$ cat src/rtl/lottery_pkg.sv
// Shared types and defaults for the lottery ticket checker.
// Latency: n/a (types and constants only).
// Backpressure: n/a.
package lottery_pkg;

  localparam int NUM_PICKS   = 4;
  localparam int DEF_MAX_NUM = 31;
  localparam int DEF_MIN_WIN = 3;

  typedef logic [4:0] num_t;
  typedef logic [NUM_PICKS-1:0][4:0] num_vec_t;

  typedef enum logic [2:0] {
    IDLE,
    ENTRY,
    CHECK,
    REPORT,
    ERROR
  } state_t;

endpackage

$ cat src/rtl/pick_compare.sv
// Compares one pick against four reference numbers; hit if any unmasked entry is equal.
// Latency: purely combinational.
// Backpressure: none.
//   pick : number under test
//   vals : four reference numbers (entry 0 in the low slice)
//   mask : entry i takes part in the compare only when mask[i] is set
//   hit  : at least one enabled entry equals pick
module pick_compare
  import lottery_pkg::*;
(
  input  num_t                 pick,
  input  num_vec_t             vals,
  input  logic [NUM_PICKS-1:0] mask,
  output logic                 hit
);

  always_comb begin
    hit = 1'b0;
    for (int i = 0; i < NUM_PICKS; i++) begin
      if (mask[i] && (pick == vals[i])) hit = 1'b1;
    end
  end

endmodule

$ cat src/rtl/lottery_controller.sv
// Checks one four-pick lottery ticket against latched winning numbers and reports matches.
// Latency: READY 1 cycle after SYSRDY; result/DONE 5 cycles after the 4th accepted pick.
// Backpressure: picks accepted only while READY; NUM_VLD ignored elsewhere, CLR always wins.
//   CLK, RST          : clock, async active-high reset
//   W1..W4, SYSRDY    : winning numbers and their validity flag
//   NUM, NUM_VLD      : serial player picks
//   CLR               : abort / acknowledge, returns to IDLE
//   READY/BUSY/ERR    : decoded from state (ENTRY/CHECK/ERROR)
//   DONE              : registered one-cycle pulse on REPORT entry
//   MATCHES, WIN      : result, nonzero only in REPORT
module lottery_controller
  import lottery_pkg::*;
#(
  parameter int MAX_NUM = DEF_MAX_NUM,
  parameter int MIN_WIN = DEF_MIN_WIN
) (
  input  logic       CLK,
  input  logic       RST,
  input  logic [4:0] W1,
  input  logic [4:0] W2,
  input  logic [4:0] W3,
  input  logic [4:0] W4,
  input  logic       SYSRDY,
  input  logic [4:0] NUM,
  input  logic       NUM_VLD,
  input  logic       CLR,
  output logic       READY,
  output logic       BUSY,
  output logic       DONE,
  output logic [2:0] MATCHES,
  output logic       WIN,
  output logic       ERR
);

  // 6-bit range check so MAX_NUM = 31 still yields a real comparison.
  localparam logic [5:0] MAX_V = 6'(MAX_NUM);
  localparam logic [2:0] WIN_V = 3'(MIN_WIN);

  state_t   state_q, state_d;
  num_vec_t wl_q;          // winning numbers latched on IDLE exit
  num_vec_t picks_q;       // accepted picks, index = acceptance order
  logic [1:0] pcnt_q;      // number of picks accepted so far (wraps on 4th)
  logic [1:0] idx_q;       // pick under comparison in CHECK
  logic [2:0] mcnt_q;      // match counter, max 4
  logic       done_q;

  logic latch_w, store_pick, step_chk;
  logic num_ok, pick_legal, hit;

  num_t                 cmp_pick;
  num_vec_t             cmp_vals;
  logic [NUM_PICKS-1:0] cmp_mask;
  logic [NUM_PICKS-1:0] dup_mask;

  // Only picks already accepted count for the duplicate check.
  always_comb begin
    dup_mask = '0;
    for (int i = 0; i < NUM_PICKS; i++) begin
      dup_mask[i] = (2'(i) < pcnt_q);
    end
  end

  // One comparator shared: stored pick vs winners in CHECK,
  // incoming pick vs stored picks otherwise (duplicate detection).
  always_comb begin
    if (state_q == CHECK) begin
      cmp_pick = picks_q[idx_q];
      cmp_vals = wl_q;
      cmp_mask = '1;
    end else begin
      cmp_pick = NUM;
      cmp_vals = picks_q;
      cmp_mask = dup_mask;
    end
  end

  pick_compare u_cmp (
    .pick (cmp_pick),
    .vals (cmp_vals),
    .mask (cmp_mask),
    .hit  (hit)
  );

  assign num_ok     = (NUM != 5'd0) && ({1'b0, NUM} <= MAX_V);
  assign pick_legal = num_ok && !hit;

  always_ff @(posedge CLK or posedge RST) begin
    if (RST) state_q <= IDLE;
    else     state_q <= state_d;
  end

  always_comb begin
    state_d    = state_q;
    latch_w    = 1'b0;
    store_pick = 1'b0;
    step_chk   = 1'b0;
    if (CLR) begin
      state_d = IDLE;
    end else begin
      case (state_q)
        IDLE: begin
          if (SYSRDY) begin
            state_d = ENTRY;
            latch_w = 1'b1;
          end
        end
        ENTRY: begin
          // A low SYSRDY here means it fell after latching: W no longer trusted.
          if (!SYSRDY) begin
            state_d = ERROR;
          end else if (NUM_VLD) begin
            if (!pick_legal) begin
              state_d = ERROR;
            end else begin
              store_pick = 1'b1;
              if (pcnt_q == 2'd3) state_d = CHECK;
            end
          end
        end
        CHECK: begin
          if (!SYSRDY) begin
            state_d = ERROR;
          end else begin
            step_chk = 1'b1;
            if (idx_q == 2'd3) state_d = REPORT;
          end
        end
        REPORT:  state_d = REPORT;
        ERROR:   state_d = ERROR;
        default: state_d = IDLE;
      endcase
    end
  end

  always_ff @(posedge CLK or posedge RST) begin
    if (RST) begin
      wl_q    <= '0;
      picks_q <= '0;
      pcnt_q  <= '0;
      idx_q   <= '0;
      mcnt_q  <= '0;
      done_q  <= 1'b0;
    end else begin
      if (latch_w) begin
        wl_q    <= {W4, W3, W2, W1};
        picks_q <= '0;
        pcnt_q  <= '0;
      end
      if (store_pick) begin
        picks_q[pcnt_q] <= NUM;
        pcnt_q          <= pcnt_q + 2'd1;
        if (pcnt_q == 2'd3) begin
          idx_q  <= '0;
          mcnt_q <= '0;
        end
      end
      if (step_chk) begin
        idx_q  <= idx_q + 2'd1;
        mcnt_q <= mcnt_q + {2'b00, hit};
      end
      done_q <= (state_q == CHECK) && (state_d == REPORT);
    end
  end

  assign READY   = (state_q == ENTRY);
  assign BUSY    = (state_q == CHECK);
  assign ERR     = (state_q == ERROR);
  assign DONE    = done_q;
  assign MATCHES = (state_q == REPORT) ? mcnt_q : 3'd0;
  assign WIN     = (state_q == REPORT) && (mcnt_q >= WIN_V);

endmodule

$ cat config.mk
export PLATFORM = asap7
export DESIGN_NAME = lottery_controller
export DESIGN_NICKNAME = d
export VERILOG_FILES = /design/src/rtl/lottery_pkg.sv /design/src/rtl/pick_compare.sv /design/src/rtl/lottery_controller.sv
export SDC_FILE = /design/constraint.sdc
export NUM_CORES = 1
export LEC_CHECK = 0
export BUFFER_PORTS_ARGS = -buffer_cell BUFx2_ASAP7_75t_R
export CORE_ASPECT_RATIO = 0.75
export CORE_UTILIZATION = 55
export CORNER = TC
export DETAILED_ROUTE_END_ITERATION = 16
export GPL_ROUTABILITY_DRIVEN = 0
export MAX_ROUTING_LAYER = M5
export PLACE_DENSITY_LB_ADDON = 0.08
export SLEW_MARGIN = 15
export SYNTH_ARGS = -nofsm -noshare
export SYNTH_HDL_FRONTEND = slang
export SYNTH_SLANG_ARGS = --single-unit
$ cat constraint.sdc
# times in ps, capacitances in fF
create_clock -name CLK -period 940 [get_ports CLK]
set_input_delay 47 -clock CLK [delete_from_list [all_inputs] [get_ports CLK]]
set_output_delay 47 -clock CLK [all_outputs]
set_load 1 [all_outputs]
* Word-level counts from Yosys, hierarchy flattened
Index checks and enable logic that the tools add are counted.
** Storage, ports and cells
- Register bits :: 51
- Input bits :: 30
- Bits in latches :: 0
- Bits in writable memories :: 0
- Memory bits (read-only) :: 0
- Memories :: 0
** Operators by class
- Bitwise gates (word level) :: 0
- Mux-type cells :: 42
- $mul :: 0
- Shift operators :: 0
- Divide/modulo/power cells :: 0
- Add/subtract/negate cells :: 3
- Magnitude comparators :: 7
- Equality and inequality tests :: 11
- Reductions and logical operators :: 15
** Operator list (number)
- $mux 20 :: 3
- $mux 3 :: 12
- $bwmux 20 :: 1
- $eq 5x5->1 :: 4
- $mux 5 :: 3
- $pmux 3 s5 :: 1
- $mux 1 :: 14
- $bmux 5 s2 :: 1
- $demux 5 s2 :: 1
- $mux 2 :: 5
- $eq 3x2->1 const B :: 3
- $logic_and 1x1->1 :: 8
- $lt 2x3->1 const B :: 2
- $reduce_bool 2->1 :: 3
- $reduce_bool 5->1 :: 1
- $add 2x1->2 const B :: 2
- $eq 2x2->1 const B :: 2
- $lt 1x2->1 const A :: 2
- $mux 4 :: 1
- $add 3x1->3 :: 1
- $eq 3x1->1 const B :: 1
- $eq 3x3->1 const B :: 1
- $ge 3x2->1 const B :: 1
- $logic_not 3->1 :: 1
- other kinds (4) :: 4

* Longest topological paths before layout
Gate-level depths: netlist of the first run.
- Depth after elaboration :: 18
- Mapped depth :: 13
- Gate-level depth less buffers :: 10

* Cells and area by module
From an unflattened synthesis of the first run, not the netlist that was laid out.
** Unflattened totals
- Cell total of the unflattened synthesis :: 364
- Area total of the unflattened synthesis :: 49.164 um2
** Modules (own cells, without submodules)
- lottery_controller :: cells each 333, seq. area each 19.333 um2, times used 1, area each 44.994 um2
- pick_compare :: cells each 31, seq. area each 0.000 um2, times used 1, area each 4.170 um2

* Worst setup path before layout of the first run
OpenSTA, ideal clock, no wires.
- Path type :: flip-flop to flip-flop
- Start point :: reg state_q[0]
- End point :: reg picks_q[8] (netlist name)
- Slack :: 532.4 ps
- Library setup time :: 8.6 ps
- Data required time :: 931.4 ps
- Arrival time :: 399.0 ps
- Buffers on the path :: 2
- Cell stages (with the launch flop) :: 12
- Clock period less this slack :: 407.6 ps
- Cells stage by stage :: DFFASRHQNx1 -> AND2x2 -> NAND2x1 -> BUFx2 -> AO21x1 -> XOR2x2 -> OA211x2 -> AOI22x1 -> AND5x2 -> BUFx6f -> NOR3x1 -> AO21x1
** On the way
- Cells in the longest elaborated chain, start to end :: 16
** Ends and longest elaborated chain
- start, declared :: RTL line lottery_controller.sv:39 : state_t state_q, state_d;
- start signal, assigned :: RTL line lottery_controller.sv:89 : else state_q <= state_d;
- $eq 3x2->1 :: RTL line lottery_controller.sv:66 : if (state_q == CHECK) begin
- $mux 5 or $mux 20 (tied branches) :: RTL line lottery_controller.sv:66
- $eq 5x5->1 :: RTL line pick_compare.sv:20 : if (mask[i] && (pick == vals[i])) hit = 1'b1;
- $logic_and 1x1->1 :: RTL line pick_compare.sv:20
- $mux 1 (4 in series) :: RTL line pick_compare.sv:20
- $logic_not 1->1 :: RTL line lottery_controller.sv:85 : assign pick_legal = num_ok && !hit;
- $logic_and 1x1->1 :: RTL line lottery_controller.sv:85
- $mux 1 :: RTL line lottery_controller.sv:112 : if (!pick_legal) begin
- $mux 1 :: RTL line lottery_controller.sv:111 : end else if (NUM_VLD) begin
- $mux 1 :: RTL line lottery_controller.sv:109 : if (!SYSRDY) begin
- $mux 1 :: RTL line lottery_controller.sv:100 : case (state_q)
- $mux 1 :: RTL line lottery_controller.sv:97 : if (CLR) begin
- $mux 20 * :: RTL line lottery_controller.sv:149 : if (store_pick) begin
- end signal, assigned :: RTL line lottery_controller.sv:138 : picks_q <= '0;
- end signal, assigned :: RTL line lottery_controller.sv:146 : picks_q <= '0;
- end signal, assigned by index :: RTL line lottery_controller.sv:150 : picks_q[pcnt_q] <= NUM;
- end, declared :: RTL line lottery_controller.sv:41 : num_vec_t picks_q;
Every way passes the cells marked *; elsewhere a longest branch is shown, timed or not.
A chain may end at the register's enable or synchronous reset.

* Worst setup path after layout of the first run
- Start point :: reg state_q[0]
- End point :: reg picks_q[6] (netlist name)
The elaborated chain is that of the path after synthesis.

==> results of run 1 <==
==> area by class of cell <==
class,instances,area [µm²]
inverters,34,1.53
well taps,60,1.75
clock buffers,8,0.860
flip-flops and latches,51,19.3
fillers,515,33.0
multi-input cells,257,27.8
tie cells,51,2.23
repair buffers,38,2.78
==> metrics by stage <==
stage | power (mW) | setup WS (ps)
after floorplan | 0.108 | 532
after global placement | 0.115 | 413
after detailed placement | 0.115 | 402
after CTS | 0.150 | 399
after global routing | 0.155 | 372
final | 0.150 | 384
==> registers in the layout, summed over array words and instances (netlist names) <==
register and count:
idx_q 2, DONE 1, picks_q 20, pcnt_q 2, mcnt_q 3, state_q 3
wl_q 20
==> kinds of logic (layout without fill, tap and decap cells) <==
family | count (synthesis) | count (layout)
AO/OA/AOI/OAI | 122 | 122
AND/OR/NAND/NOR | 117 | 117
buffers and inverters | 59 | 80
flip-flops | 51 | 51
XOR/XNOR | 18 | 18
other | 1 | 51
==> report_power, final <==
part | switching, mW | internal (mW)
sequential | 0.00984 | 0.0572
combinational | 0.0213 | 0.0256
clock | 0.0199 | 0.0162
==> final timing paths <==
path,start,end,slack [ps],depth (start not counted)
worst max-delay path,state_q[0]$_DFF_PP0_,picks_q[6]$_DFF_PP0_,384,10
worst min-delay path,CLR,state_q[1]$_DFF_PP0_,1,2
worst max register to register,state_q[0]$_DFF_PP0_,picks_q[6]$_DFF_PP0_,384,10
worst min register to register,wl_q[7]$_DFFE_PP0P_,wl_q[7]$_DFFE_PP0P_,70,2
max in group asynchronous,RST,wl_q[11]$_DFFE_PP0P_,850,2
min in group asynchronous,RST,wl_q[3]$_DFFE_PP0P_,33,2
==> cell usage in the layout (no fill, tap or decap), types with 7 or more instances in the layout <==
cell	netlist	layout
NOR2x1	9	9
TIEHIx1	1	51
DFFASRHQNx1	51	51
OA21x2	35	35
INVx1	32	31
XOR2x2	11	11
AND3x1	20	20
AO21x1	39	39
OA211x2	13	13
BUFx2	22	39
AND2x2	12	12
NAND2x1	37	37
OR2x2	8	8
OR3x1	15	15
XNOR2x2	7	7
OAI21x1	11	11
AO221x1	7	7
==> worst register-to-register path: stages, from the launching register on <==
cell,delay [ps]
DFFASRHQNx1,85
AND2x2,49
NAND2x1,84
INVx1,81
OA31x2,55
OAI22x1,16
AO221x1,25
OA21x2,32
AND5x2,64
NOR3x1,32
AO21x1,31
==> routing by layer <==
| layer | up-vias | share of wire, % |
|---|---|---|
| M2 | 2080 | 41 |
| M5 | 0 | 2.1 |
| M6 | 0 | 0 |
| M1 | 1367 | - |
| M7 | - | 0 |
| M3 | 223 | 47 |
| M4 | 27 | 10 |
==> run metrics, run 1 <==
final cell count without fillers 499; XOR/XNOR Fraction of Synth Area 5.70%; drt total wl 1070 µm; Inst Count DP 491; share of layout cells above drive strength 1 32.8%; simple-gate share of the synthesized area 21.8%; leakage 41.7 nW; clk slew on worst S/H paths 27 ps; Setup CP Type reg2reg; critical path peak fanout 21; status completed; M3 routed WL 499 µm; crit-path max cell delay 85 ps; Die W 13.1 µm; # DRC 0; M4 WL 110 µm; crit start category flip-flop; Worst EP required 995 ps; gr busiest metal M2; share of the synthesized area in the top cell type 38.2%; Synth area leader DFFASRHQNx1; Yosys reg bits 51; Hold Path Class in2reg; count of input and output buffers 37; final hold violation count 0; WP data arrival 611 ps; main area contributors after synthesis DFFASRHQNx1, OA21x2, AO21x1; 1st-pass router iterations 3; power per cell area 2670 nW/µm²; largest family of logic cells by synthesized area compound AO/OA/AOI/OAI gates; Seq/Total Area, Yosys 38.2%; Setup Total Neg Slack 0 ps; Peak supply drop 0.00116 V; post-synthesis async set-or-reset flop share 100%; Period minus WS final 556 ps; fin area 56.3 µm²; Initial DRC Count 104; DR vias 3,697; placeable core area 89.2 µm²; CTS tree done; worst hold margin 1.38 ps; IO Pins 38; crit path buf inv count 1; CP Capture Type flip-flop; maxcap violations 0; # Post-CTS Setup Buffers 0; H-tree depth 2; Syn Area/Cell 0.138 µm²; Cell Area, Placed 55.4 µm²; Root Driver BUFx4; Rows 30; list of most frequent post-synthesis cells DFFASRHQNx1, AO21x1, NAND2x1; hold_buf cts 0; Initial Util 56.8%; Sink Count 51; # nets final 468; WL M2 439 µm; Final Max Slew Viols 0; drt wl/cell 2.15 µm; Tcrit/Tclk final 59.2%; pin count of the biggest net entering global routing 52; M2 usage 25.7%; post-DP HPWL 794 µm; first-pass GRT wire length 1690 µm; vias in the first global route 3,325; Synth Cell Area 50.7 µm²; total congestion overflow 0; adder-cell share of the synthesized area 0%; Warnings, synthesis 1; Worst-Skew Late Latency 59 ps; Total GRT Usage 12.8%; Slew headroom 22.3%; GR Layer Usage M4 2.48%; antenna-violating nets left 0; setup violators final 0; Synth cell types 36; M3 Resource Use GR 18.1%; area grow syn2layout 11.1%; top-count cell post-synth DFFASRHQNx1; ANT cells 0; ys flop type DFFASRHQNx1; crit-path cells AND2x2 -> NAND2x1 -> INVx1 -> OA31x2 -> OAI22x1 -> AO221x1 -> OA21x2 -> AND5x2 -> NOR3x1 -> AO21x1; compound-cell area share of the yosys netlist 27.4%; Die H 10.3 µm; Final Util 63.1%; Critical-path top delay cell DFFASRHQNx1; vias per cell 7.41; post-CTS sizing 0; DIE AREA 135 µm²; Worst-Margin Slew 249 ps; Syn Inst Count 368; number of buffers created by CTS 5; clk buf depth 2; worst clock skew 4.09 ps; CP top delay family simple AND/OR/NAND/NOR gates; max frequency 1800 MHz; RSZ-0062 raised after global routing false
No activity file was read; power rests on OpenSTA's default activity.
==> inputs of run 2 (changes only) <==
==> constraint.sdc (replaced) <==
# times in ps, capacitances in fF
create_clock -name CLK -period 570 [get_ports CLK]
set_input_delay 28.5 -clock CLK [delete_from_list [all_inputs] [get_ports CLK]]
set_output_delay 28.5 -clock CLK [all_outputs]
set_load 1 [all_outputs]
==> run metrics, run 2 (same netlist as run 1, synthesis figures left out) <==
most frequent cells in the layout BUFx2, DFFASRHQNx1, TIEHIx1; Initial DRC Count 62 (-40%); Worst Slack Setup Final 74.4 ps (-309 ps); Worst-Skew Late Latency 61 ps (+2 ps); critical path peak fanout 14 (-33%); Slew headroom 19.6% (-2.7 points); area of the multi-input gates 27.8 µm² (unchanged); Tcrit/Tclk final 86.9% (+28 points); Worst EP required 628 ps (-367 ps); placeable core area 89.2 µm² (unchanged); power per cell area 4370 nW/µm² (+64%); setup violators final 0 (unchanged); Tot Pwr 0.255 mW (+70%); Setup CP Type reg2reg; status completed; Setup Total Neg Slack 0 ps (unchanged); crit start category flip-flop; Final Util 65.3% (+2.3 points); total congestion overflow 0 (unchanged); IO Pins 38 (unchanged); Period minus WS final 496 ps (-60.6 ps); Die H 10.3 µm (unchanged); Sink Count 51 (unchanged); Initial Util 56.8% (unchanged); # nets final 494 (+5.6%); Hold Path Class in2reg; Filler cells 486 (-5.6%); commonest non-fill, non-tap cell in the layout BUFx2; Rows 30 (unchanged); leakage 44.1 nW (+5.5%); Inst Count DP 494 (+0.61%); 1st-pass router iterations 4 (+1); CP Capture Type flip-flop; area grow syn2layout 15.1%; Final Max Slew Viols 0 (unchanged); r2r setup slk 74 ps (-309 ps); share of layout cells above drive strength 1 36.6% (+3.8 points); pin count of the biggest net entering global routing 52 (unchanged); final cell count without fillers 525 (+5.2%); max frequency 2020 MHz (+12%); clk buf depth 2 (unchanged); Register Area 19.3 µm² (unchanged); ANT cells 0 (unchanged); drt total wl 1090 µm (+1.6%); # Post-CTS Setup Buffers 0 (unchanged); antenna-violating nets left 0 (unchanged); RSZ-0062 raised after global routing false; hold_buf cts 21 (+21); worst clock skew 5.79 ps (+1.70 ps); drt wl/cell 2.08 µm (-3.4%); final hold violation count 0 (unchanged); post-DP HPWL 782 µm (-1.5%); CTS tree done; count of input and output buffers 37 (unchanged); Root Driver BUFx4; WP data arrival 554 ps (-57 ps); DIE AREA 135 µm² (unchanged); number of buffers created by CTS 5 (unchanged); clk slew on worst S/H paths 31 ps (+4 ps); Placement Setup Slack 83.1 ps (-319 ps); vias per cell 7.22 (-2.6%); Total GRT Usage 13.0% (+0.27 points); first-pass GRT wire length 1720 µm (+2.1%); vias in the first global route 3,387 (+1.9%); post-CTS sizing 0 (unchanged); # DRC 0 (unchanged); maxcap violations 0 (unchanged); H-tree depth 2 (unchanged); largest registers picks_q: 20 flops, wl_q: 20 flops; DR vias 3,788 (+2.5%); Peak supply drop 0.00250 V (+120%); Die W 13.1 µm (unchanged); Worst-Margin Slew 257 ps (+8.69 ps)
-- run 2: changes by cell type in the layout (fill, tap and decap cells not counted) --
cell | previous run | this run
INVx3 | 0 | 1
BUFx8 | 0 | 1
BUFx3 | 1 | 4
BUFx2 | 39 | 60
-- run 2: critical path: stages (launching register included) --
cell         delay, ps
DFFASRHQNx1         88
INVx2               38
NAND2x1             61
BUFx3               44
OA31x2              40
NAND2x1             10
OA211x2             36
AOI22x1             41
AND5x2              72
NOR3x1              28
AO21x1              30
-- run 2: power by group --
group / internal (mW) / total [mW] / switching [mW]
Sequential: 0.0943 / 0.110 / 0.0154
Clock: 0.0299 / 0.0645 / 0.0346
Combinational: 0.0443 / 0.0806 / 0.0363
Total: 0.169 / 0.255 / 0.0862
-- run 2: final timing paths --
check | from | to | depth (start not counted)
setup reg to reg | state_q[1]$_DFF_PP0_ | picks_q[5]$_DFF_PP0_ | 10
setup / recovery | state_q[1]$_DFF_PP0_ | picks_q[5]$_DFF_PP0_ | 10
max in group asynchronous | RST | mcnt_q[2]$_DFFE_PP0P_ | 2
hold / removal | NUM[1] | picks_q[16]$_DFF_PP0_ | 2
min in group asynchronous | RST | wl_q[8]$_DFFE_PP0P_ | 2
hold reg to reg | wl_q[7]$_DFFE_PP0P_ | wl_q[7]$_DFFE_PP0P_ | 2
-- run 2: stage by stage --
step | cell area [µm²] | hold slack [ps]
2_1_floorplan | 52.8 | 26.2
3_3_place_gp | 55.7 | 49.3
4_1_cts | 58.2 | 1.11
6_report | 58.3 | 3.21
5_1_grt | 58.3 | 1.11
3_5_place_dp | 55.7 | 48.6
-- run 2: metal layers --
| layer | wire, µm | track usage, % | share of wire (%) |
|---|---|---|---|
| M7 | 0 | - | 0 |
| M6 | 0 | - | 0 |
| M5 | 22 | 2.05 | 2.0 |
| M4 | 102 | 2.45 | 9.4 |
| M3 | 511 | 18.4 | 47 |
| M2 | 453 | 26.4 | 42 |
-- run 2: area by class of cell --
class	count	area share, %
clock inverter	1	0.125
tie	51	3.83
tap	60	3.00
inverter	34	2.63
multi-input combinational	257	47.6
sequential	51	33.2
clock buffer	7	1.53
timing repair buffer	64	8.10
==> inputs of run 3 (changes only) <==
--- a/config.mk
+++ b/config.mk
@@ -11,7 +11,6 @@
 export CORNER = TC
 export DETAILED_ROUTE_END_ITERATION = 16
 export GPL_ROUTABILITY_DRIVEN = 0
-export MAX_ROUTING_LAYER = M5
 export PLACE_DENSITY_LB_ADDON = 0.08
 export SLEW_MARGIN = 15
 export SYNTH_ARGS = -nofsm -noshare
==> run metrics, run 3 (same netlist as run 1, synthesis figures left out) <==
placeable core area 89.2 µm² (unchanged); Initial Util 56.8% (unchanged); Tcrit/Tclk final 87.2% (+0.26 points); area grow syn2layout 14.5%; Hold Path Class in2reg; total congestion overflow 0 (unchanged); IO Pins 38 (unchanged); Die W 13.1 µm (unchanged); Peak supply drop 0.00218 V (-13%); largest registers picks_q: 20 flops, wl_q: 20 flops; Worst EP required 625 ps (-4 ps); antenna-violating nets left 0 (unchanged); DIE AREA 135 µm² (unchanged); # Post-CTS Setup Buffers 0 (unchanged); Tot Pwr 0.250 mW (-1.9%); ANT cells 0 (unchanged); DR vias 3,799 (+0.29%); Setup Total Neg Slack 0 ps (unchanged); Setup CP Type reg2reg; Sink Count 51 (unchanged); final cell count without fillers 522 (-0.57%); leakage 43.7 nW (-0.87%); first-pass GRT wire length 1730 µm (+0.29%); Period minus WS final 497 ps (+1.48 ps); Worst Slack Setup Final 72.9 ps (-1.48 ps); critical path peak fanout 12 (-2); CP Capture Type flip-flop; post-DP HPWL 791 µm (+1.1%); worst hold margin 0.723 ps (-2.49 ps); 1st-pass router iterations 4 (unchanged); Worst-Margin Slew 259 ps (+2.13 ps); WP data arrival 552 ps (-2 ps); WL M2 432 µm (-4.6%); r2r setup slk 73 ps (about the same); final hold violation count 0 (unchanged); clk buf depth 2 (unchanged); count of input and output buffers 37 (unchanged); drt wl/cell 2.07 µm (-0.26%); worst clock skew 4.77 ps (-1.02 ps); post-CTS sizing 0 (unchanged); Placement Setup Slack 83.7 ps (+0.586 ps); number of buffers created by CTS 5 (unchanged); drt total wl 1080 µm (-0.83%); vias per cell 7.28 (+0.87%); commonest non-fill, non-tap cell in the layout BUFx2; share of layout cells above drive strength 1 36.1% (-0.41 points); Final Max Slew Viols 0 (unchanged); Initial DRC Count 74 (+19%); RSZ-0062 raised after global routing false; CTS tree done; M3 routed WL 507 µm (-0.78%); M4 WL 114 µm (+12%); maxcap violations 0 (unchanged); Slew headroom 18.9% (-0.67 points); Cell Area, Placed 55.7 µm² (unchanged); Rows 30 (unchanged); Root Driver BUFx4; most frequent cells in the layout BUFx2, DFFASRHQNx1, TIEHIx1; crit start category flip-flop; clk slew on worst S/H paths 29 ps (-2 ps); vias in the first global route 3,440 (+1.6%); status completed; power per cell area 4310 nW/µm² (-1.3%); H-tree depth 2 (unchanged); Worst-Skew Late Latency 59 ps (-2 ps); Die H 10.3 µm (unchanged); Inst Count DP 494 (unchanged); max frequency 2010 MHz (-0.30%); # DRC 0 (unchanged); setup violators final 0 (unchanged); Total GRT Usage 9.96% (-3.1 points); fin area 58.0 µm² (-0.55%); Final Util 65.0% (-0.36 points); pin count of the biggest net entering global routing 52 (unchanged); # nets final 491 (-0.61%)
==> run 3: cell type report <==
class | instances | area (µm²)
tie cells | 51 | 2.23
repair buffers | 61 | 4.51
inverters | 34 | 1.53
well taps | 60 | 1.75
multi-input cells | 257 | 27.8
flip-flops and latches | 51 | 19.3
clock buffers | 8 | 0.860
fillers | 502 | 31.2
==> run 3: path summary, 6_finish.rpt <==
check | to | start | depth (start not counted)
min in group asynchronous | wl_q[3]$_DFFE_PP0P_ | RST | 2
worst min-delay path | picks_q[5]$_DFF_PP0_ | NUM[0] | 2
worst max-delay path | picks_q[6]$_DFF_PP0_ | state_q[2]$_DFF_PP0_ | 10
worst max register to register | picks_q[6]$_DFF_PP0_ | state_q[2]$_DFF_PP0_ | 10
worst min register to register | picks_q[16]$_DFF_PP0_ | picks_q[16]$_DFF_PP0_ | 2
max in group asynchronous | state_q[1]$_DFF_PP0_ | RST | 2
==> run 3: worst max-delay path: stages (launching register included) <==
cell	delay, ps
DFFASRHQNx1	87
AND2x2	48
NAND2x1	54
BUFx3	43
OA31x2	39
XOR2x2	29
OA21x2	18
AOI22x1	40
AND5x2	71
NOR3x1	28
AO21x1	30
==> run 3: power by group <==
group	internal, mW	switching [mW]	total, mW
registers	0.0943	0.0154	0.110
logic	0.0441	0.0363	0.0804
clock network	0.0268	0.0332	0.0600
==> run 3: what timing repair did <==
| item | in CTS | in global routing |
|---|---|---|
| hold buffers | 20 | 0 |
| endpoints found under the setup margin | 0 | 0 |
| hold endpoints to repair | 19 | 0 |
==> run 3: layer usage <==
layer  vias up  GRT usage, %  part of all wire (%)
M1        1413             -                     -
M2        2099          26.2                    40
M3         260          18.2                    47
M4          25          2.66                    11
M5           2          1.96                   2.4
M6           0             0                 0.093
M7           -             0                     0
